This design was run with a modified .lib file in place of the original IHP SG13G2 PDK's. Gate delays, capacitances and power were changed (see the excerpt below), so these are not the results of the original IHP SG13G2. The PDK's .lef, .gds and wire RC files are unchanged.

<file path="src/rtl/disp_scan_arbiter_pkg.sv">
// Shared types and constants for the display scan arbiter and related display paths.
//   scan_state_e : scan FSM state encodings
//   frame_t      : 16-bit shifter frame {dp, seg[6:0] active-low gfedcba, sel[7:0] one-hot}
package disp_scan_arbiter_pkg;

  typedef enum logic [1:0] {
    ST_IDLE = 2'd0,
    ST_LOAD = 2'd1,
    ST_SEND = 2'd2
  } scan_state_e;

  localparam int unsigned FRAME_W             = 16;
  localparam int unsigned FRAME_DP_BIT        = 15;
  localparam int unsigned FRAME_SEG_MSB       = 14;
  localparam int unsigned FRAME_SEG_LSB       = 8;
  localparam int unsigned FRAME_SEL_MSB       = 7;
  localparam int unsigned FRAME_SEL_LSB       = 0;
  localparam int unsigned NUM_DIGITS          = 8;
  localparam int unsigned DIGIT_W             = 3;
  localparam int unsigned DATA_W              = 32;
  localparam int unsigned DEFAULT_SCAN_DIV    = 50000;
  localparam int unsigned DEFAULT_HOLD_FRAMES = 4;

  localparam logic [6:0] BLANK_SEG = 7'h7F;

  typedef struct packed {
    logic       dp;
    logic [6:0] seg;
    logic [7:0] sel;
  } frame_t;

  localparam frame_t FRAME_RESET = '{dp: 1'b1, seg: BLANK_SEG, sel: 8'h00};

endpackage

</file>
<file path="src/rtl/disp_scan_arbiter_hex2seg.sv">
// Combinational hex nibble to active-low seven-segment (gfedcba) decoder.
//   nibble : 4-bit hex value
//   seg_c  : active-low segment pattern, bit 0 = a
module disp_scan_arbiter_hex2seg (
  input  logic [3:0] nibble,
  output logic [6:0] seg_c
);

  always_comb begin
    seg_c = 7'h7F;
    case (nibble)
      4'h0: seg_c = 7'h40;
      4'h1: seg_c = 7'h79;
      4'h2: seg_c = 7'h24;
      4'h3: seg_c = 7'h30;
      4'h4: seg_c = 7'h19;
      4'h5: seg_c = 7'h12;
      4'h6: seg_c = 7'h02;
      4'h7: seg_c = 7'h78;
      4'h8: seg_c = 7'h00;
      4'h9: seg_c = 7'h10;
      4'hA: seg_c = 7'h08;
      4'hB: seg_c = 7'h03;
      4'hC: seg_c = 7'h46;
      4'hD: seg_c = 7'h21;
      4'hE: seg_c = 7'h06;
      4'hF: seg_c = 7'h0E;
      default: seg_c = 7'h7F;
    endcase
  end

endmodule

</file>
<file path="src/rtl/disp_scan_arbiter.sv">
// Digit-scan sequencer for the 8-digit display with frame-coherent arbitration
// between two 32-bit hex sources. One frame per scan tick is handed to the
// 74HC595 shifter over valid/ready.
//   clk, reset          : clock, synchronous active-high reset
//   en                  : scan enable
//   req[1:0]            : source requests
//   data0, data1        : source values
//   grant[1:0]          : one-hot owner, 00 = blank
//   frame_data[15:0]    : {dp, seg, sel}
//   frame_valid/ready   : shifter handshake
//   digit_idx[2:0]      : digit of current/next frame
module disp_scan_arbiter
  import disp_scan_arbiter_pkg::*;
#(
  parameter int unsigned SCAN_DIV    = DEFAULT_SCAN_DIV,
  parameter int unsigned HOLD_FRAMES = DEFAULT_HOLD_FRAMES
) (
  input  logic        clk,
  input  logic        reset,
  input  logic        en,
  input  logic [1:0]  req,
  input  logic [31:0] data0,
  input  logic [31:0] data1,
  output logic [1:0]  grant,
  output logic [15:0] frame_data,
  output logic        frame_valid,
  input  logic        frame_ready,
  output logic [2:0]  digit_idx
);

  localparam int unsigned CNT_W  = $clog2(SCAN_DIV);
  localparam int unsigned HOLD_W = $clog2(HOLD_FRAMES + 1);

  scan_state_e         state_q, state_d;
  logic [CNT_W-1:0]    cnt_q, cnt_d;
  logic [DIGIT_W-1:0]  digit_q, digit_d;
  logic [HOLD_W-1:0]   hold_q, hold_d;
  logic [1:0]          grant_q, grant_d;
  logic [DATA_W-1:0]   snap_q, snap_d;
  frame_t              frame_q, frame_d;
  logic                valid_q, valid_d;

  logic                tick_c;
  logic                hold_sat_c;
  logic                boundary_c;
  logic [1:0]          grant_arb_c;
  logic [DATA_W-1:0]   snap_arb_c;
  logic [DATA_W-1:0]   snap_view_c;
  logic [3:0]          nibble_c;
  logic [6:0]          seg_c;

  assign tick_c      = en && (cnt_q == CNT_W'(SCAN_DIV - 1));
  assign hold_sat_c  = (hold_q >= HOLD_W'(HOLD_FRAMES));
  assign boundary_c  = (digit_q == '0);

  // Owner arbitration evaluated for the frame boundary; only used in LOAD at digit 0.
  always_comb begin
    grant_arb_c = grant_q;
    case (grant_q)
      2'b01: begin
        if (!req[0])                   grant_arb_c = req[1] ? 2'b10 : 2'b00;
        else if (req[1] && hold_sat_c) grant_arb_c = 2'b10;
      end
      2'b10: begin
        if (!req[1])                   grant_arb_c = req[0] ? 2'b01 : 2'b00;
        else if (req[0] && hold_sat_c) grant_arb_c = 2'b01;
      end
      default: grant_arb_c = req[0] ? 2'b01 : (req[1] ? 2'b10 : 2'b00);
    endcase
    snap_arb_c = grant_arb_c[1] ? data1 : (grant_arb_c[0] ? data0 : '0);
  end

  // At the boundary the frame shows the freshly snapshotted value.
  assign snap_view_c = boundary_c ? snap_arb_c : snap_q;
  assign nibble_c    = snap_view_c[{digit_q, 2'b00} +: 4];

  disp_scan_arbiter_hex2seg u_hex2seg (
    .nibble (nibble_c),
    .seg_c  (seg_c)
  );

  // Next-state and registered-output logic.
  always_comb begin
    state_d = state_q;
    cnt_d   = cnt_q;
    digit_d = digit_q;
    hold_d  = hold_q;
    grant_d = grant_q;
    snap_d  = snap_q;
    frame_d = frame_q;
    valid_d = valid_q;

    if (!en)         cnt_d = '0;
    else if (tick_c) cnt_d = '0;
    else             cnt_d = cnt_q + CNT_W'(1);

    case (state_q)
      ST_IDLE: begin
        if (tick_c) state_d = ST_LOAD;
      end
      ST_LOAD: begin
        if (boundary_c) begin
          grant_d = grant_arb_c;
          snap_d  = snap_arb_c;
          if (grant_arb_c != grant_q) hold_d = '0;
        end
        frame_d.dp  = 1'b1;
        frame_d.seg = (grant_d == 2'b00) ? BLANK_SEG : seg_c;
        frame_d.sel = 8'd1 << digit_q;
        valid_d     = 1'b1;
        state_d     = ST_SEND;
      end
      ST_SEND: begin
        // Ticks landing here are intentionally dropped.
        if (frame_ready) begin
          valid_d = 1'b0;
          digit_d = digit_q + DIGIT_W'(1);
          if (digit_q == DIGIT_W'(NUM_DIGITS - 1) && !hold_sat_c)
            hold_d = hold_q + HOLD_W'(1);
          state_d = ST_IDLE;
        end
      end
      default: state_d = ST_IDLE;
    endcase
  end

  always_ff @(posedge clk) begin
    if (reset) begin
      state_q <= ST_IDLE;
      cnt_q   <= '0;
      digit_q <= '0;
      hold_q  <= '0;
      grant_q <= 2'b00;
      snap_q  <= '0;
      frame_q <= FRAME_RESET;
      valid_q <= 1'b0;
    end else begin
      state_q <= state_d;
      cnt_q   <= cnt_d;
      digit_q <= digit_d;
      hold_q  <= hold_d;
      grant_q <= grant_d;
      snap_q  <= snap_d;
      frame_q <= frame_d;
      valid_q <= valid_d;
    end
  end

  assign grant       = grant_q;
  assign frame_data  = frame_q;
  assign frame_valid = valid_q;
  assign digit_idx   = digit_q;

endmodule

</file>
<file path="config.mk">
export PLATFORM = ihp-sg13g2
export DESIGN_NAME = disp_scan_arbiter
export DESIGN_NICKNAME = d
export VERILOG_FILES = /design/src/rtl/disp_scan_arbiter_pkg.sv /design/src/rtl/disp_scan_arbiter_hex2seg.sv /design/src/rtl/disp_scan_arbiter.sv
export SDC_FILE = /design/constraint.sdc
export NUM_CORES = 1
export LEC_CHECK = 0
export BUFFER_PORTS_ARGS = -buffer_cell sg13g2_buf_2
export CAP_MARGIN = 20
export CORE_AREA = 18 18 128 131
export CTS_BUF_LIST = sg13g2_buf_2
export CTS_CLUSTER_DIAMETER = 80
export DETAILED_ROUTE_END_ITERATION = 12
export DIE_AREA = 0 0 146 149
export LIB_FILES = /design/modified/sg13g2_stdcell_typ_1p20V_25C.lib
export PLACE_DENSITY = 0.9
export SLEW_MARGIN = 20
export SYNTH_ARGS = -nofsm -noshare
export SYNTH_HDL_FRONTEND = slang
export SYNTH_SLANG_ARGS = --single-unit
</file>
<file path="constraint.sdc">
create_clock -name clk -period 1.5 [get_ports clk]
set_input_delay 0.225 -clock clk [delete_from_list [all_inputs] [get_ports clk]]
set_output_delay 0.225 -clock clk [all_outputs]
set_load 0.01 [all_outputs]
</file>
<file path="ihp-sg13g2_excerpts/config.mk">
# From ihp-sg13g2/config.mk (excerpt)
# The design's config.mk overrides what is set with ?=.
export DONT_USE_CELLS += \
sg13g2_lgcp_1 \
sg13g2_sighold \
sg13g2_slgcp_1 \
sg13g2_dfrbp_2
export IO_PLACER_V ?= Metal2
export IO_PLACER_H ?= Metal3
export MIN_ROUTING_LAYER    ?= Metal2
export MAX_ROUTING_LAYER    ?= Metal5
</file>
<file path="ihp-sg13g2_excerpts/tech.lef">
# From ihp-sg13g2/lef/sg13g2_tech.lef (excerpt)
LAYER Metal1
  TYPE ROUTING ;
  DIRECTION HORIZONTAL ;
  PITCH 0.42 ;
  WIDTH 0.16 ;
END Metal1
LAYER Metal2
  TYPE ROUTING ;
  DIRECTION VERTICAL ;
  PITCH 0.48 ;
  WIDTH 0.20 ;
END Metal2
LAYER Metal3
  TYPE ROUTING ;
  DIRECTION HORIZONTAL ;
  PITCH 0.42 ;
  WIDTH 0.20 ;
END Metal3
LAYER Metal4
  TYPE ROUTING ;
  DIRECTION VERTICAL ;
  PITCH 0.48 ;
  WIDTH 0.20 ;
END Metal4
LAYER Metal5
  TYPE ROUTING ;
  DIRECTION HORIZONTAL ;
  PITCH 0.42 ;
  WIDTH 0.20 ;
END Metal5
# From ihp-sg13g2/lef/sg13g2_stdcell.lef (excerpt)
SITE CoreSite
  CLASS CORE ;
  SIZE 0.48 BY 3.78 ;
END CoreSite
</file>
<file path="ihp-sg13g2_excerpts/setRC.tcl">
# From ihp-sg13g2/setRC.tcl (excerpt)
# Resistance in kohm and capacitance in pF, per um of wire. Final timing uses extracted values instead.
set_layer_rc -layer Metal2 -resistance 2.53519E-03 -capacitance 1.69121E-04
set_layer_rc -layer Metal3 -resistance 1.54329E-03 -capacitance 1.82832E-04
set_layer_rc -layer Metal4 -resistance 6.31424E-04 -capacitance 1.66454E-04
set_layer_rc -layer Metal5 -resistance 6.84051E-04 -capacitance 8.57431E-05
set_wire_rc -signal -resistance 2.07259E-03 -capacitance 1.73072E-04
set_wire_rc -clock -resistance 2.48603E-03 -capacitance 1.44812E-04
</file>
<file path="ihp-sg13g2_excerpts/modified/cells.lib">
/* modified .lib: these are not the original PDK's values */
/* Excerpt of the modified library that the flow read. Cells: for some kinds of gate, the type with
   the most instances after synthesis (run 1). Some cells of the worst setup path after synthesis
   (run 1) are included. Some of that path's arcs have their delay table, with only the index points
   near the path's slews and loads. Where several tables fit an arc's edges, the slowest sets its
   delay; tables that set no delay on this path are left out. The other tables are samples, cut to
   their first index points. Everything else is left out. */
/* /design/modified/sg13g2_stdcell_typ_1p20V_25C.lib (modified) */
library (sg13g2_stdcell_typ_1p20V_25C) {
  delay_model : table_lookup;
  capacitive_load_unit (1,pf);
  leakage_power_unit : "1pW";
  time_unit : "1ns";
  voltage_unit : "1V";
  input_threshold_pct_fall : 50;
  input_threshold_pct_rise : 50;
  nom_voltage : 1.2;
  output_threshold_pct_fall : 50;
  output_threshold_pct_rise : 50;
  slew_lower_threshold_pct_fall : 20;
  slew_lower_threshold_pct_rise : 20;
  slew_upper_threshold_pct_fall : 80;
  slew_upper_threshold_pct_rise : 80;
  power_lut_template (POWER_7x7ds1) {
    variable_1 : input_transition_time;
    variable_2 : total_output_net_capacitance;
  }
  lu_table_template (TIMING_DELAY_7x7ds1) {
    variable_1 : input_net_transition;
    variable_2 : total_output_net_capacitance;
  }
  power_lut_template (passive_POWER_7x1ds1) {
    variable_1 : input_transition_time;
  }
  cell (sg13g2_a221oi_1) {
    area : 14.5152;
    cell_leakage_power : 187.849;
    pin (Y) {
      direction : "output";
      function : "!((A1*A2)+(B1*B2)+C1)";
      timing () {
        related_pin : "A1";
        timing_sense : negative_unate;
        timing_type : combinational;
        cell_rise (TIMING_DELAY_7x7ds1) {
          index_1 ("0.0186, 0.0966");
          index_2 ("0.001, 0.0234, 0.039");
          values ( \
            "0.0651419, 0.187483, 0.271402", \
            "0.0824336, 0.206058, 0.290185" \
          );
        }
      }
      internal_power () {
        related_pin : "C1";
        rise_power (POWER_7x7ds1) {
          index_1 ("0.0186, 0.0966, 0.174");
          index_2 ("0.001, 0.0234");
          values ( \
            "0.00349054, 0.00378321", \
            "0.00335634, 0.00355937", \
            "0.00348241, 0.00356401" \
          );
        }
      }
    }
    pin (A1) {
      direction : "input";
      capacitance : 0.0026699;
      rise_capacitance : 0.00264712;
      fall_capacitance : 0.00269266;
    }
    pin (A2) {
      direction : "input";
      capacitance : 0.00270222;
      rise_capacitance : 0.00274568;
      fall_capacitance : 0.00265877;
    }
    pin (B1) {
      direction : "input";
      capacitance : 0.00263208;
      rise_capacitance : 0.00262459;
      fall_capacitance : 0.00263956;
    }
    pin (B2) {
      direction : "input";
      capacitance : 0.00271853;
      rise_capacitance : 0.00277672;
      fall_capacitance : 0.00266035;
    }
    pin (C1) {
      direction : "input";
      capacitance : 0.00257031;
      rise_capacitance : 0.00264003;
      fall_capacitance : 0.00250059;
    }
  }
  cell (sg13g2_and2_1) {
    area : 9.072;
    cell_leakage_power : 108.712;
    pin (X) {
      direction : "output";
      function : "(A*B)";
    }
    pin (A) {
      direction : "input";
      capacitance : 0.00175437;
      rise_capacitance : 0.00175562;
      fall_capacitance : 0.00175311;
    }
    pin (B) {
      direction : "input";
      capacitance : 0.00174992;
      rise_capacitance : 0.00178675;
      fall_capacitance : 0.00171309;
    }
  }
  cell (sg13g2_and4_1) {
    area : 14.5152;
    pin (X) {
      direction : "output";
      function : "(A*B*C*D)";
      timing () {
        related_pin : "D";
        timing_sense : positive_unate;
        timing_type : combinational;
        cell_rise (TIMING_DELAY_7x7ds1) {
          index_1 ("0.0186, 0.0966, 0.174");
          index_2 ("0.001, 0.0234");
          values ( \
            "0.129892, 0.206939", \
            "0.155886, 0.233289", \
            "0.174977, 0.253352" \
          );
        }
      }
    }
    pin (A) {
      direction : "input";
      capacitance : 0.00163514;
      rise_capacitance : 0.00162592;
      fall_capacitance : 0.00164437;
    }
    pin (B) {
      direction : "input";
      capacitance : 0.0017221;
      rise_capacitance : 0.00174588;
      fall_capacitance : 0.0016983;
    }
    pin (C) {
      direction : "input";
      capacitance : 0.00171892;
      rise_capacitance : 0.00174913;
      fall_capacitance : 0.00168871;
    }
    pin (D) {
      direction : "input";
      capacitance : 0.00172441;
      rise_capacitance : 0.00176114;
      fall_capacitance : 0.00168768;
    }
  }
  cell (sg13g2_buf_1) {
    area : 7.2576;
    cell_leakage_power : 77.2219;
    pin (X) {
      direction : "output";
      function : "A";
    }
    pin (A) {
      direction : "input";
      capacitance : 0.00169754;
      rise_capacitance : 0.00171955;
      fall_capacitance : 0.00167554;
    }
  }
  cell (sg13g2_buf_2) {
    area : 9.072;
    pin (X) {
      direction : "output";
      function : "A";
      timing () {
        related_pin : "A";
        timing_sense : positive_unate;
        timing_type : combinational;
        cell_rise (TIMING_DELAY_7x7ds1) {
          index_1 ("0.0186, 0.0966");
          index_2 ("0.001, 0.0468");
          values ( \
            "0.0319589, 0.0719351", \
            "0.0532998, 0.0938921" \
          );
        }
      }
    }
    pin (A) {
      direction : "input";
      capacitance : 0.00196444;
      rise_capacitance : 0.00199725;
      fall_capacitance : 0.00193164;
    }
  }
  cell (sg13g2_dfrbpq_1) {
    area : 48.9888;
    cell_leakage_power : 326.73;
    pin (Q) {
      direction : "output";
      function : "IQ";
      timing () {
        related_pin : "CLK";
        timing_sense : non_unate;
        timing_type : rising_edge;
        cell_rise (TIMING_DELAY_7x7ds1) {
          index_1 ("0.0186, 0.0966");
          index_2 ("0.001, 0.0234");
          values ( \
            "0.0922241, 0.130718", \
            "0.114391, 0.153224" \
          );
        }
      }
    }
    pin (CLK) {
      direction : "input";
      capacitance : 0.00221574;
      rise_capacitance : 0.00237548;
      fall_capacitance : 0.00202938;
      internal_power () {
        rise_power (passive_POWER_7x1ds1) {
          index_1 ("0.0186, 0.0966");
          values ( \
            "0.00839557, 0.00810198" \
          );
        }
      }
    }
    pin (D) {
      direction : "input";
      capacitance : 0.0011357;
      rise_capacitance : 0.00112762;
      fall_capacitance : 0.00114378;
    }
    pin (RESET_B) {
      direction : "input";
      capacitance : 0.00406933;
      rise_capacitance : 0.00407727;
      fall_capacitance : 0.0040627;
    }
    ff (IQ,IQN) {
      clear : "RESET_B'";
      clocked_on : "CLK";
      next_state : "D";
    }
  }
  cell (sg13g2_inv_1) {
    area : 5.4432;
    cell_leakage_power : 69.3035;
    pin (Y) {
      direction : "output";
      function : "!(A)";
      timing () {
        related_pin : "A";
        timing_sense : negative_unate;
        timing_type : combinational;
        cell_rise (TIMING_DELAY_7x7ds1) {
          index_1 ("0.0186, 0.0966");
          index_2 ("0.001, 0.0234");
          values ( \
            "0.0154235, 0.0636727", \
            "0.0298751, 0.0955342" \
          );
        }
      }
    }
    pin (A) {
      direction : "input";
      capacitance : 0.00283878;
      rise_capacitance : 0.00289001;
      fall_capacitance : 0.00278755;
    }
  }
  cell (sg13g2_mux2_1) {
    area : 18.144;
    cell_leakage_power : 256.193;
    pin (X) {
      direction : "output";
      function : "(!S*A0)+(S*A1)";
      timing () {
        related_pin : "A0";
        timing_sense : positive_unate;
        timing_type : combinational;
        cell_rise (TIMING_DELAY_7x7ds1) {
          index_1 ("0.0186, 0.0966, 0.174");
          index_2 ("0.001, 0.0234");
          values ( \
            "0.0451022, 0.0854183", \
            "0.0653764, 0.105882", \
            "0.0791729, 0.120189" \
          );
        }
      }
    }
    pin (A0) {
      direction : "input";
      capacitance : 0.00219663;
      rise_capacitance : 0.00223018;
      fall_capacitance : 0.00216308;
    }
    pin (A1) {
      direction : "input";
      capacitance : 0.00227884;
      rise_capacitance : 0.00231225;
      fall_capacitance : 0.00224543;
    }
    pin (S) {
      direction : "input";
      capacitance : 0.00398974;
      rise_capacitance : 0.00402631;
      fall_capacitance : 0.00395318;
    }
  }
  cell (sg13g2_nand2_1) {
    area : 7.2576;
    cell_leakage_power : 93.4324;
    pin (Y) {
      direction : "output";
      function : "!(A*B)";
    }
    pin (A) {
      direction : "input";
      capacitance : 0.00259734;
      rise_capacitance : 0.00263488;
      fall_capacitance : 0.0025598;
    }
    pin (B) {
      direction : "input";
      capacitance : 0.00268031;
      rise_capacitance : 0.00278643;
      fall_capacitance : 0.00257418;
    }
  }
  cell (sg13g2_nand3_1) {
    area : 9.072;
    pin (Y) {
      direction : "output";
      function : "!(A*B*C)";
      timing () {
        related_pin : "C";
        timing_sense : negative_unate;
        timing_type : combinational;
        cell_fall (TIMING_DELAY_7x7ds1) {
          index_1 ("0.0186, 0.0966");
          index_2 ("0.001, 0.0234");
          values ( \
            "0.0297186, 0.100107", \
            "0.0431043, 0.116357" \
          );
        }
      }
    }
    pin (A) {
      direction : "input";
      capacitance : 0.00259179;
      rise_capacitance : 0.00262417;
      fall_capacitance : 0.00255942;
    }
    pin (B) {
      direction : "input";
      capacitance : 0.00270854;
      rise_capacitance : 0.00280342;
      fall_capacitance : 0.00261366;
    }
    pin (C) {
      direction : "input";
      capacitance : 0.00268125;
      rise_capacitance : 0.00279023;
      fall_capacitance : 0.00257228;
    }
  }
  cell (sg13g2_nor2_1) {
    area : 7.2576;
    cell_leakage_power : 86.2404;
    pin (Y) {
      direction : "output";
      function : "!(A+B)";
      internal_power () {
        related_pin : "B";
        rise_power (POWER_7x7ds1) {
          index_1 ("0.0186, 0.0966, 0.174");
          index_2 ("0.001, 0.0234");
          values ( \
            "0.00178203, 0.00211535", \
            "0.00171549, 0.00191327", \
            "0.00183842, 0.00189563" \
          );
        }
      }
    }
    pin (A) {
      direction : "input";
      capacitance : 0.00276702;
      rise_capacitance : 0.00274108;
      fall_capacitance : 0.00279295;
    }
    pin (B) {
      direction : "input";
      capacitance : 0.00265634;
      rise_capacitance : 0.00272342;
      fall_capacitance : 0.00258926;
    }
  }
  cell (sg13g2_nor2_2) {
    area : 10.8864;
    pin (Y) {
      direction : "output";
      function : "!(A+B)";
      timing () {
        related_pin : "B";
        timing_sense : negative_unate;
        timing_type : combinational;
        cell_rise (TIMING_DELAY_7x7ds1) {
          index_1 ("0.0186, 0.0966");
          index_2 ("0.001, 0.0234");
          values ( \
            "0.0195684, 0.0625698", \
            "0.0324985, 0.0839425" \
          );
        }
      }
    }
    pin (A) {
      direction : "input";
      capacitance : 0.00528102;
      rise_capacitance : 0.00523942;
      fall_capacitance : 0.00532263;
    }
    pin (B) {
      direction : "input";
      capacitance : 0.00509993;
      rise_capacitance : 0.00523352;
      fall_capacitance : 0.00496633;
    }
  }
  cell (sg13g2_o21ai_1) {
    area : 9.072;
    cell_leakage_power : 134.238;
    pin (Y) {
      direction : "output";
      function : "!((A1+A2)*B1)";
      timing () {
        related_pin : "A1";
        timing_sense : negative_unate;
        timing_type : combinational;
        cell_rise (TIMING_DELAY_7x7ds1) {
          index_1 ("0.0186, 0.0966");
          index_2 ("0.001, 0.0234, 0.039");
          values ( \
            "0.0541416, 0.181138, 0.268097", \
            "0.0772321, 0.207386, 0.294574" \
          );
        }
      }
    }
    pin (A1) {
      direction : "input";
      capacitance : 0.00286582;
      rise_capacitance : 0.00294455;
      fall_capacitance : 0.00278708;
    }
    pin (A2) {
      direction : "input";
      capacitance : 0.00283951;
      rise_capacitance : 0.00299841;
      fall_capacitance : 0.00268061;
    }
    pin (B1) {
      direction : "input";
      capacitance : 0.00272819;
      rise_capacitance : 0.00280468;
      fall_capacitance : 0.00265169;
    }
  }
  cell (sg13g2_or3_1) {
    area : 12.7008;
    cell_leakage_power : 157.281;
    pin (X) {
      direction : "output";
      function : "(A+B+C)";
      timing () {
        related_pin : "A";
        timing_sense : positive_unate;
        timing_type : combinational;
        cell_rise (TIMING_DELAY_7x7ds1) {
          index_1 ("0.0186, 0.0966");
          index_2 ("0.001, 0.0234, 0.039");
          values ( \
            "0.050354, 0.103114, 0.137207", \
            "0.0822448, 0.135312, 0.169375" \
          );
        }
      }
    }
    pin (A) {
      direction : "input";
      capacitance : 0.00179002;
      rise_capacitance : 0.00179732;
      fall_capacitance : 0.00178273;
    }
    pin (B) {
      direction : "input";
      capacitance : 0.00174406;
      rise_capacitance : 0.00176942;
      fall_capacitance : 0.00171871;
    }
    pin (C) {
      direction : "input";
      capacitance : 0.00165813;
      rise_capacitance : 0.00172458;
      fall_capacitance : 0.00159168;
    }
  }
  cell (sg13g2_tiehi) {
    area : 7.2576;
    cell_leakage_power : 70.26;
    pin (L_HI) {
      direction : "output";
      function : "1";
    }
  }
  cell (sg13g2_xor2_1) {
    area : 14.5152;
    cell_leakage_power : 249.503;
    pin (X) {
      direction : "output";
      function : "(A^B)";
      timing () {
        related_pin : "B";
        timing_sense : positive_unate;
        timing_type : combinational;
        when : "!A";
        cell_fall (TIMING_DELAY_7x7ds1) {
          index_1 ("0.0186, 0.0966");
          index_2 ("0.001, 0.0234, 0.039");
          values ( \
            "0.0493883, 0.0865444, 0.108011", \
            "0.0684286, 0.106466, 0.128116" \
          );
        }
      }
    }
    pin (A) {
      direction : "input";
      capacitance : 0.00586018;
      rise_capacitance : 0.00592992;
      fall_capacitance : 0.00579042;
    }
    pin (B) {
      direction : "input";
      capacitance : 0.00523832;
      rise_capacitance : 0.00532111;
      fall_capacitance : 0.00515554;
    }
  }
}
</file>
Results with the modified .lib:
# Cells and area after synthesis (run 1), for the excerpt's cell types

Cells by type:

| cell                          | count | area (sq um) |
|---|---|---|
| dfrbpq_1                      | 70    | 3429.2 |
| nor2_1                        | 67    | 486.3 |
| buf_1                         | 40    | 290.3 |
| a221oi_1                      | 36    | 522.5 |
| nand2_1                       | 23    | 166.9 |
| inv_1                         | 12    | 65.3 |
| xor2_1                        | 11    | 159.7 |
| and2_1                        | 11    | 99.8 |
| buf_2                         | 11    | 99.8 |
| o21ai_1                       | 8     | 72.6 |
| mux2_1                        | 6     | 108.9 |
| nand3_1                       | 5     | 45.4 |
| and4_1                        | 4     | 58.1 |
| or3_1                         | 2     | 25.4 |
| nor2_2                        | 1     | 10.9 |
| tiehi                         | 1     | 7.3 |
| types not in the excerpt (16) | 131   | 1503.5 |
| total                         | 439   | 7151.8 |

# Cell delays on the worst setup path before layout (run 1)

Ideal clock, no wire load.

Kind: register to register
Launch clock arrival: 0.0000 ns

Arcs:

| cell     | timing arc | transitions  | slew at the input (ns) | fanout | load capacitance (pF) | arc delay (ns) |
|---|---|---|---|---|---|---|
| dfrbpq_1 | CLK to Q   | rise to rise | 0.0000                 | 1      | 0.0130                | 0.1075 |
| buf_16   | A to X     | rise to rise | 0.0373                 | 5      | 0.0154                | 0.0387 |
| and4_1   | A to X     | rise to rise | 0.0107                 | 1      | 0.0065                | 0.1220 |
| buf_8    | A to X     | rise to rise | 0.0487                 | 6      | 0.0182                | 0.0440 |
| and2_1   | A to X     | rise to rise | 0.0137                 | 1      | 0.0065                | 0.0756 |
| buf_8    | A to X     | rise to rise | 0.0375                 | 5      | 0.0153                | 0.0403 |
| and4_1   | D to X     | rise to rise | 0.0126                 | 2      | 0.0070                | 0.1485 |
| and2_1   | B to X     | rise to rise | 0.0504                 | 1      | 0.0020                | 0.0805 |
| buf_2    | A to X     | rise to rise | 0.0217                 | 3      | 0.0108                | 0.0414 |
| nand3_1  | C to Y     | rise to fall | 0.0194                 | 1      | 0.0052                | 0.0429 |
| xor2_1   | B to X     | fall to fall | 0.0364                 | 1      | 0.0050                | 0.0603 |
| nor2_2   | B to Y     | fall to rise | 0.0320                 | 1      | 0.0011                | 0.0220 |

Arrival time: 0.8237 ns
Required time: 1.4324 ns
Slack: 0.6086 ns

Results with the modified .lib:
==> results.py, run 1 <==
metrics = {
    "synthesis": {
        "yosys.area.top_type_share": 0.479,
        "yosys_warnings": 1,
        "syn-instance-count": 439,
        "synth_compound_area_frac": 0.144,
        "post_synth_xor_area_fraction": 0.0406,
        "synth.ff_latch_count": 70,
        "mappedNetlistArea_um2": 7150,
        "synth_comb_area_leader": "simple AND/OR/NAND/NOR gates",
        "synth.mux.area_fraction": 0.0365,
        "synth.largest_area_cell": "dfrbpq_1",
        "post_synthesis_average_cell_area_um2": 16.3,
        "synth_top_flop_cell": "dfrbpq_1",
        "synth_simple_gate_area_share": 0.221,
        "yosys-top-cells-area": "dfrbpq_1 48%, a221oi_1 7.3%, nor2_1 6.8%",
        "seq_area_frac_synth": 0.479,
        "synth.lib_cells_used.distinct": 32,
    },
    "routing": {
        "routedLengthmetal2_mm": 7.81,
        "wl_mm": 14.0,
        "antenna_violating_nets_post_route": 0,
        "post-route-drc-count": 0,
        "metal3WireLength_mm": 5.70,
        "vias": 3545,
        "detailroute.wirelength.metal4_um": 496,
        "drt-vias-per-instance": 5.77,
        "detail_route.wl_per_cell_um": 22.8,
        "detail_route.iter0.violations": 362,
        "firstDrtPassIters": 4,
    },
    "sta": {
        "grt_setup_unrepaired": "false",
        "timing.hold.ws_ns": 0.151,
        "maxClockFrequency_ghz": 0.987,
        "finalSetupTns_ns": 0,
        "final-setup-viol-count": 0,
        "max_fanout_violation_count": 1,
        "final_min_period_over_clock_period": 0.675,
        "max_slew_margin": 0.889,
        "report.final.slew_viol_count": 0,
        "final_hold_viols": 0,
        "worst_slew_pin_slew_ns": 0.277,
        "fin_crit_ns": 1.01,
        "fin_skew_ns": 0.00688,
    },
    "pwr": {
        "net-switching-power_mw": 0.474,
        "power.clock.fraction": 0.284,
        "finalPower_mw": 2.94,
        "cellPowerDensity_nw_per_um2": 344,
        "power_frac_comb": 0.068,
        "ir_worst_vdd_mv": 3.88,
        "cellLeakagePower_nw": 274,
        "seqPwrFrac": 0.647,
        "switching_fraction": 0.161,
        "cell_internal_pwr_mw": 2.47,
    },
    "layout": {
        "finish.instance_area_um2": 8540,
        "fill_count": 561,
        "antenna-diode-count": 0,
        "multiInputGateArea_um2": 3170,
        "drive_gt1_frac": 0.195,
        "synthToLayoutAreaGrowth_pct": 19.5,
        "fin_util": 0.712,
        "fin_nets": 676,
        "layout_commonest_cell": "buf_2",
        "most-common-layout-cells": "117 x buf_2, 71 x tiehi, 70 x dfrbpq_1",
        "area.sequential_um2": 3430,
    },
    "clock_network": {
        "clkLatencyLatePin_ns": 0.17,
        "tritoncts.num_buffers": 17,
        "htree_levels": 4,
        "cts_tree": "done",
        "cts.repair.resized": 0,
        "postCtsSetupRepairBufs": 0,
        "cts_root_buffer": "buf_2",
        "clockBufferDepth": 2,
        "clock_transition_at_path_regs_ns": 0.03,
        "holdBufCountCts": 0,
        "cts.sink_count": 70,
    },
    "setup_path": {
        "worst_ep_required_time_ns": 1.59,
        "highest_net_fanout_along_the_worst_path": 6,
        "worstPathArrival_ns": 1.10,
        "class_of_the_most_critical_setup_path": "reg2reg",
        "r2r_start": "cnt_q[2]",
        "critPathCaptureType": "register",
        "crit_path_start": "cnt_q[2]",
        "crit_path_start_kind": "register",
    },
    "global_routing": {
        "grt_util_all_layers": 0.0907,
        "maximum_number_of_pins_on_one_net_before_global_route_repair": 17,
        "grt_pass1_vias": 3519,
        "first_pass_grt_wire_length_mm": 22.2,
        "number_of_antenna_violations_at_the_first_check_in_global_routing": 0,
        "globalRouteOverflowTotal": 0,
    },
    "floorplan": {
        "tapCellCount": 0,
        "core.rowCount": 29,
        "coreArea_um2": 12000,
        "die-width_um": 146,
        "dieArea_um2": 21800,
        "die_height_um": 149,
        "boundaryPins": 92,
        "floorplan.initialDensity": 0.596,
    },
    "hold_path": {
        "hp-class": "reg2reg",
        "holdCritStartpoint": "state_q[1]",
    },
    "placement": {
        "io_buffers": 90,
        "gpl.final_weighted_congestion": 0.557,
        "dp.final_hpwl_mm": 11.3,
        "placement.cell_area_um2": 8300,
    },
    "status": {
        "failing_checks": "max-fanout violations",
        "outcome": "complete, but fails checks",
    },
    "run": {
        "number_of_maximum_capacitance_violations": 0,
    },
}
-- state kept, by name (all words and copies together) (netlist names) --
signal	count
snap_q	28
frame_data	15
frame_valid	1
state_q	2
hold_q	3
digit_idx	3
cnt_q	16
grant	2
-- layout make-up --
| cell class | count | share of cell area |
|---|---|---|
| flip-flops and latches | 70 | 0.401 |
| multi-input cells | 302 | 0.371 |
| clock buffers | 27 | 0.0287 |
| tie cells | 71 | 0.0603 |
| inverters | 12 | 0.00764 |
| repair buffers | 132 | 0.131 |
-- synthesized netlist by cell type, drive strengths merged (12+ instances only) --
| cell type | n |
|---|---|
| a21oi | 18 |
| inv | 12 |
| dfrbpq | 70 |
| a22oi | 16 |
| nand2 | 23 |
| nor2 | 68 |
| a221oi | 36 |
| nor2b | 12 |
| buf | 54 |
| nor3 | 42 |
-- through the flow --
step           cells  setup slack (ns)
3_5_place_dp     587             0.430
3_3_place_gp     587             0.475
4_1_cts          614             0.490
2_1_floorplan    509             0.609
6_report         614             0.487
5_1_grt          614             0.420
-- power groups by stage --
stage          Combinational, mW  Clock (mW)  Sequential, mW
4_1_cts                    0.195       0.851            1.90
2_1_floorplan              0.108           0            1.92
3_5_place_dp               0.194           0            1.92
3_3_place_gp               0.187           0            1.92
6_report                   0.201       0.837            1.90
5_1_grt                    0.221       0.936            1.90
-- logic make-up after synthesis --
group,count (synthesis)
other,1
and+or+nand+nor,187
buffers and inverters,66
xor gates and xnor gates,20
DFF,70
AOI/OAI and AO/OA,85
muxes,10
-- final timing paths --
kind	endpoint	slack, ns	cells after the start
setup / recovery	cnt_q[15]	0.49	7
hold / removal	state_q[0]	0.15	1
setup reg to reg	cnt_q[15]	0.49	7
hold reg to reg	state_q[0]	0.15	1
-- per-layer routing --
| metal | track usage | vias up | share of wire |
|---|---|---|---|
| Metal1 | - | 1864 | - |
| Metal4 | 0.00175 | 0 | 0.035 |
| Metal2 | 0.253 | 1582 | 0.56 |
| Metal5 | 0 | - | 0 |
| Metal3 | 0.126 | 99 | 0.41 |
-- critical path: stages, from the launching register on --
cell,delay [ns]
dfrbpq_1,0.12
and4_1,0.21
and2_1,0.16
and4_1,0.18
and2_1,0.12
nand3_1,0.05
xor2_1,0.07
nor2_2,0.03
Note: power is estimated with default switching activity, not from simulation.
==> run 2: changes to the inputs <==
--- a/config.mk
+++ b/config.mk
@@ -7,13 +7,13 @@
 export LEC_CHECK = 0
 export BUFFER_PORTS_ARGS = -buffer_cell sg13g2_buf_2
 export CAP_MARGIN = 20
-export CORE_AREA = 18 18 128 131
+export CORE_AREA = 18 18 133 136
 export CTS_BUF_LIST = sg13g2_buf_2
 export CTS_CLUSTER_DIAMETER = 80
 export DETAILED_ROUTE_END_ITERATION = 12
-export DIE_AREA = 0 0 146 149
+export DIE_AREA = 0 0 151 154
 export LIB_FILES = /design/modified/sg13g2_stdcell_typ_1p20V_25C.lib
-export PLACE_DENSITY = 0.9
+export PLACE_DENSITY = 0.83
 export SLEW_MARGIN = 20
 export SYNTH_ARGS = -nofsm -noshare
 export SYNTH_HDL_FRONTEND = slang
==> constraint.sdc (replaced) <==
create_clock -name clk -period 1 [get_ports clk]
set_input_delay 0.15 -clock clk [delete_from_list [all_inputs] [get_ports clk]]
set_output_delay 0.15 -clock clk [all_outputs]
set_load 0.01 [all_outputs]
Results with the modified .lib:
==> run 2 against run 1 <==
Total power is 50% higher; clock power up 51%; the run still ends with max-fanout violations unresolved; wire length up 2.9%; hold slack lost 0.057 ns; largest power group unchanged; global-route usage fell by 0.30 points; non-clock buffer count grew 7; clock-buffer cell count did not move.
==> results.py, run 2 (synthesis gave the netlist of run 1 again) <==
metrics = {
    "clock_network": {
        "postCtsSetupRepairBufs": 0,
        "cts.sink_count": 70,
        "clockBufferDepth": 2,
        "htree_levels": 4,
        "cts_root_buffer": "buf_2",
        "clock_transition_at_path_regs_ns": 0.03,
        "clkLatencyLatePin_ns": 0.15,
        "holdBufCountCts": 0,
        "tritoncts.num_buffers": 17,
        "cts_tree": "done",
        "cts.repair.resized": 0,
    },
    "floorplan": {
        "tapCellCount": 0,
        "coreArea_um2": 13000,
        "boundaryPins": 92,
        "floorplan.initialDensity": 0.550,
        "dieArea_um2": 23300,
        "die_height_um": 154,
        "core.rowCount": 30,
        "die-width_um": 151,
    },
    "layout": {
        "antenna-diode-count": 0,
        "finish.instance_area_um2": 8590,
        "area.sequential_um2": 3430,
        "layout_commonest_cell": "buf_2",
        "largest_reg_flops": 28,
        "fill_count": 657,
        "multiInputGateArea_um2": 3170,
        "largest_register": "snap_q",
        "most-common-layout-cells": "117 x buf_2, 71 x tiehi, 70 x dfrbpq_1",
        "synthToLayoutAreaGrowth_pct": 20.2,
        "fin_nets": 683,
        "drive_gt1_frac": 0.193,
    },
    "routing": {
        "wl_mm": 14.4,
        "post-route-drc-count": 0,
        "vias": 3593,
        "drt-vias-per-instance": 5.79,
        "firstDrtPassIters": 5,
        "antenna_violating_nets_post_route": 0,
        "detail_route.wl_per_cell_um": 23.2,
        "detail_route.iter0.violations": 314,
    },
    "pwr": {
        "net-switching-power_mw": 0.712,
        "seqPwrFrac": 0.646,
        "cell_internal_pwr_mw": 3.70,
        "power_frac_comb": 0.069,
        "power.clock.fraction": 0.284,
        "cellPowerDensity_nw_per_um2": 514,
        "ir_worst_vdd_mv": 4.98,
        "cellLeakagePower_nw": 345,
        "switching_fraction": 0.161,
    },
    "setup_path": {
        "class_of_the_most_critical_setup_path": "reg2reg",
        "crit_path_start_kind": "register",
        "timing.reg2reg.worst_path_depth": 7,
        "critPathCaptureType": "register",
        "regToRegSetupSlack_ns": 0.09,
        "path_cells": "and4_1 > and2_1 > and4_1 > and2_1 > nand3_1 > xor2_1 > nor2_2",
        "highest_net_fanout_along_the_worst_path": 5,
        "worstPathArrival_ns": 0.99,
        "master_of_the_slowest_instance_on_the_critical_path": "and4_1",
        "worst_ep_required_time_ns": 1.08,
        "critical-path-max-stage-delay_ns": 0.18,
    },
    "sta": {
        "report.final.slew_viol_count": 0,
        "final_hold_viols": 0,
        "max_slew_margin": 0.912,
        "worst_slew_pin_slew_ns": 0.221,
        "fin_skew_ns": 0.00568,
        "fin_crit_ns": 0.907,
        "final_min_period_over_clock_period": 0.907,
        "timing.hold.ws_ns": 0.0946,
        "max_fanout_violation_count": 1,
        "finalSetupTns_ns": 0,
        "final-setup-viol-count": 0,
        "maxClockFrequency_ghz": 1.10,
        "grt_setup_unrepaired": "false",
    },
    "global_routing": {
        "grt_util_all_layers": 0.0877,
        "number_of_antenna_violations_at_the_first_check_in_global_routing": 0,
        "grt_pass1_vias": 3704,
        "first_pass_grt_wire_length_mm": 23.1,
        "globalRouteOverflowTotal": 0,
        "maximum_number_of_pins_on_one_net_before_global_route_repair": 17,
    },
    "placement": {
        "io_buffers": 90,
        "dp.final_hpwl_mm": 11.7,
        "gpl.final_weighted_congestion": 0.559,
        "placement.cell_area_um2": 8350,
    },
    "run": {
        "number_of_maximum_capacitance_violations": 0,
    },
    "hold_path": {
        "worstHoldPathCells": 3,
        "hp-class": "in2reg",
    },
    "status": {
        "outcome": "complete, but fails checks",
        "failing_checks": "max-fanout violations",
    },
}
-- run 2: cell types whose count changed in the layout (fill, tap and decap cells not counted) --
cell   delta
buf_1     +7
-- run 2: through the flow --
step                      utilization  worst slack [ns]  total power [mW]  std cells
final                           0.661            0.0930              4.42        621
after global routing            0.661            0.0270              4.60        621
after CTS                       0.661            0.0935              4.44        621
after detailed placement        0.642            0.0773              3.18        594
after global placement          0.642             0.119              3.17        594
after floorplan                     -             0.109              3.04        509
-- run 2: area by class of cell --
| cell class | count | area share |
|---|---|---|
| timing repair buffer | 139 | 0.136 |
| inverter | 12 | 0.00760 |
| tie | 71 | 0.0600 |
| multi-input combinational | 302 | 0.369 |
| clock buffer | 27 | 0.0285 |
| sequential | 70 | 0.399 |
-- run 2: routing by layer --
layer   global-route usage  vias up  routed length, um
Metal3               0.130      109               5810
Metal2               0.230     1600               7910
Metal4            0.000961        0                693
Metal5                   0        -                  0
Metal1                   -     1884                  -
-- run 2: final timing paths --
check	startpoint	endpoint
max	cnt_q[6]	cnt_q[15]
min	en	cnt_q[3]
max reg2reg	cnt_q[6]	cnt_q[15]
min reg2reg	state_q[0]	state_q[0]
-- run 2: power by group through the flow --
stage,Sequential (mW),Combinational (mW),Clock (mW)
final,2.86,0.306,1.26
after global routing,2.85,0.339,1.41
after CTS,2.85,0.297,1.29
after detailed placement,2.88,0.295,0
after global placement,2.88,0.286,0
after floorplan,2.88,0.161,0
-- run 2: worst max-delay path, delay by kind of cell, from the launching register on --
kind	cells	cell delay, ns
xor+xnor	1	0.06
simple gates	6	0.64
flops	1	0.13
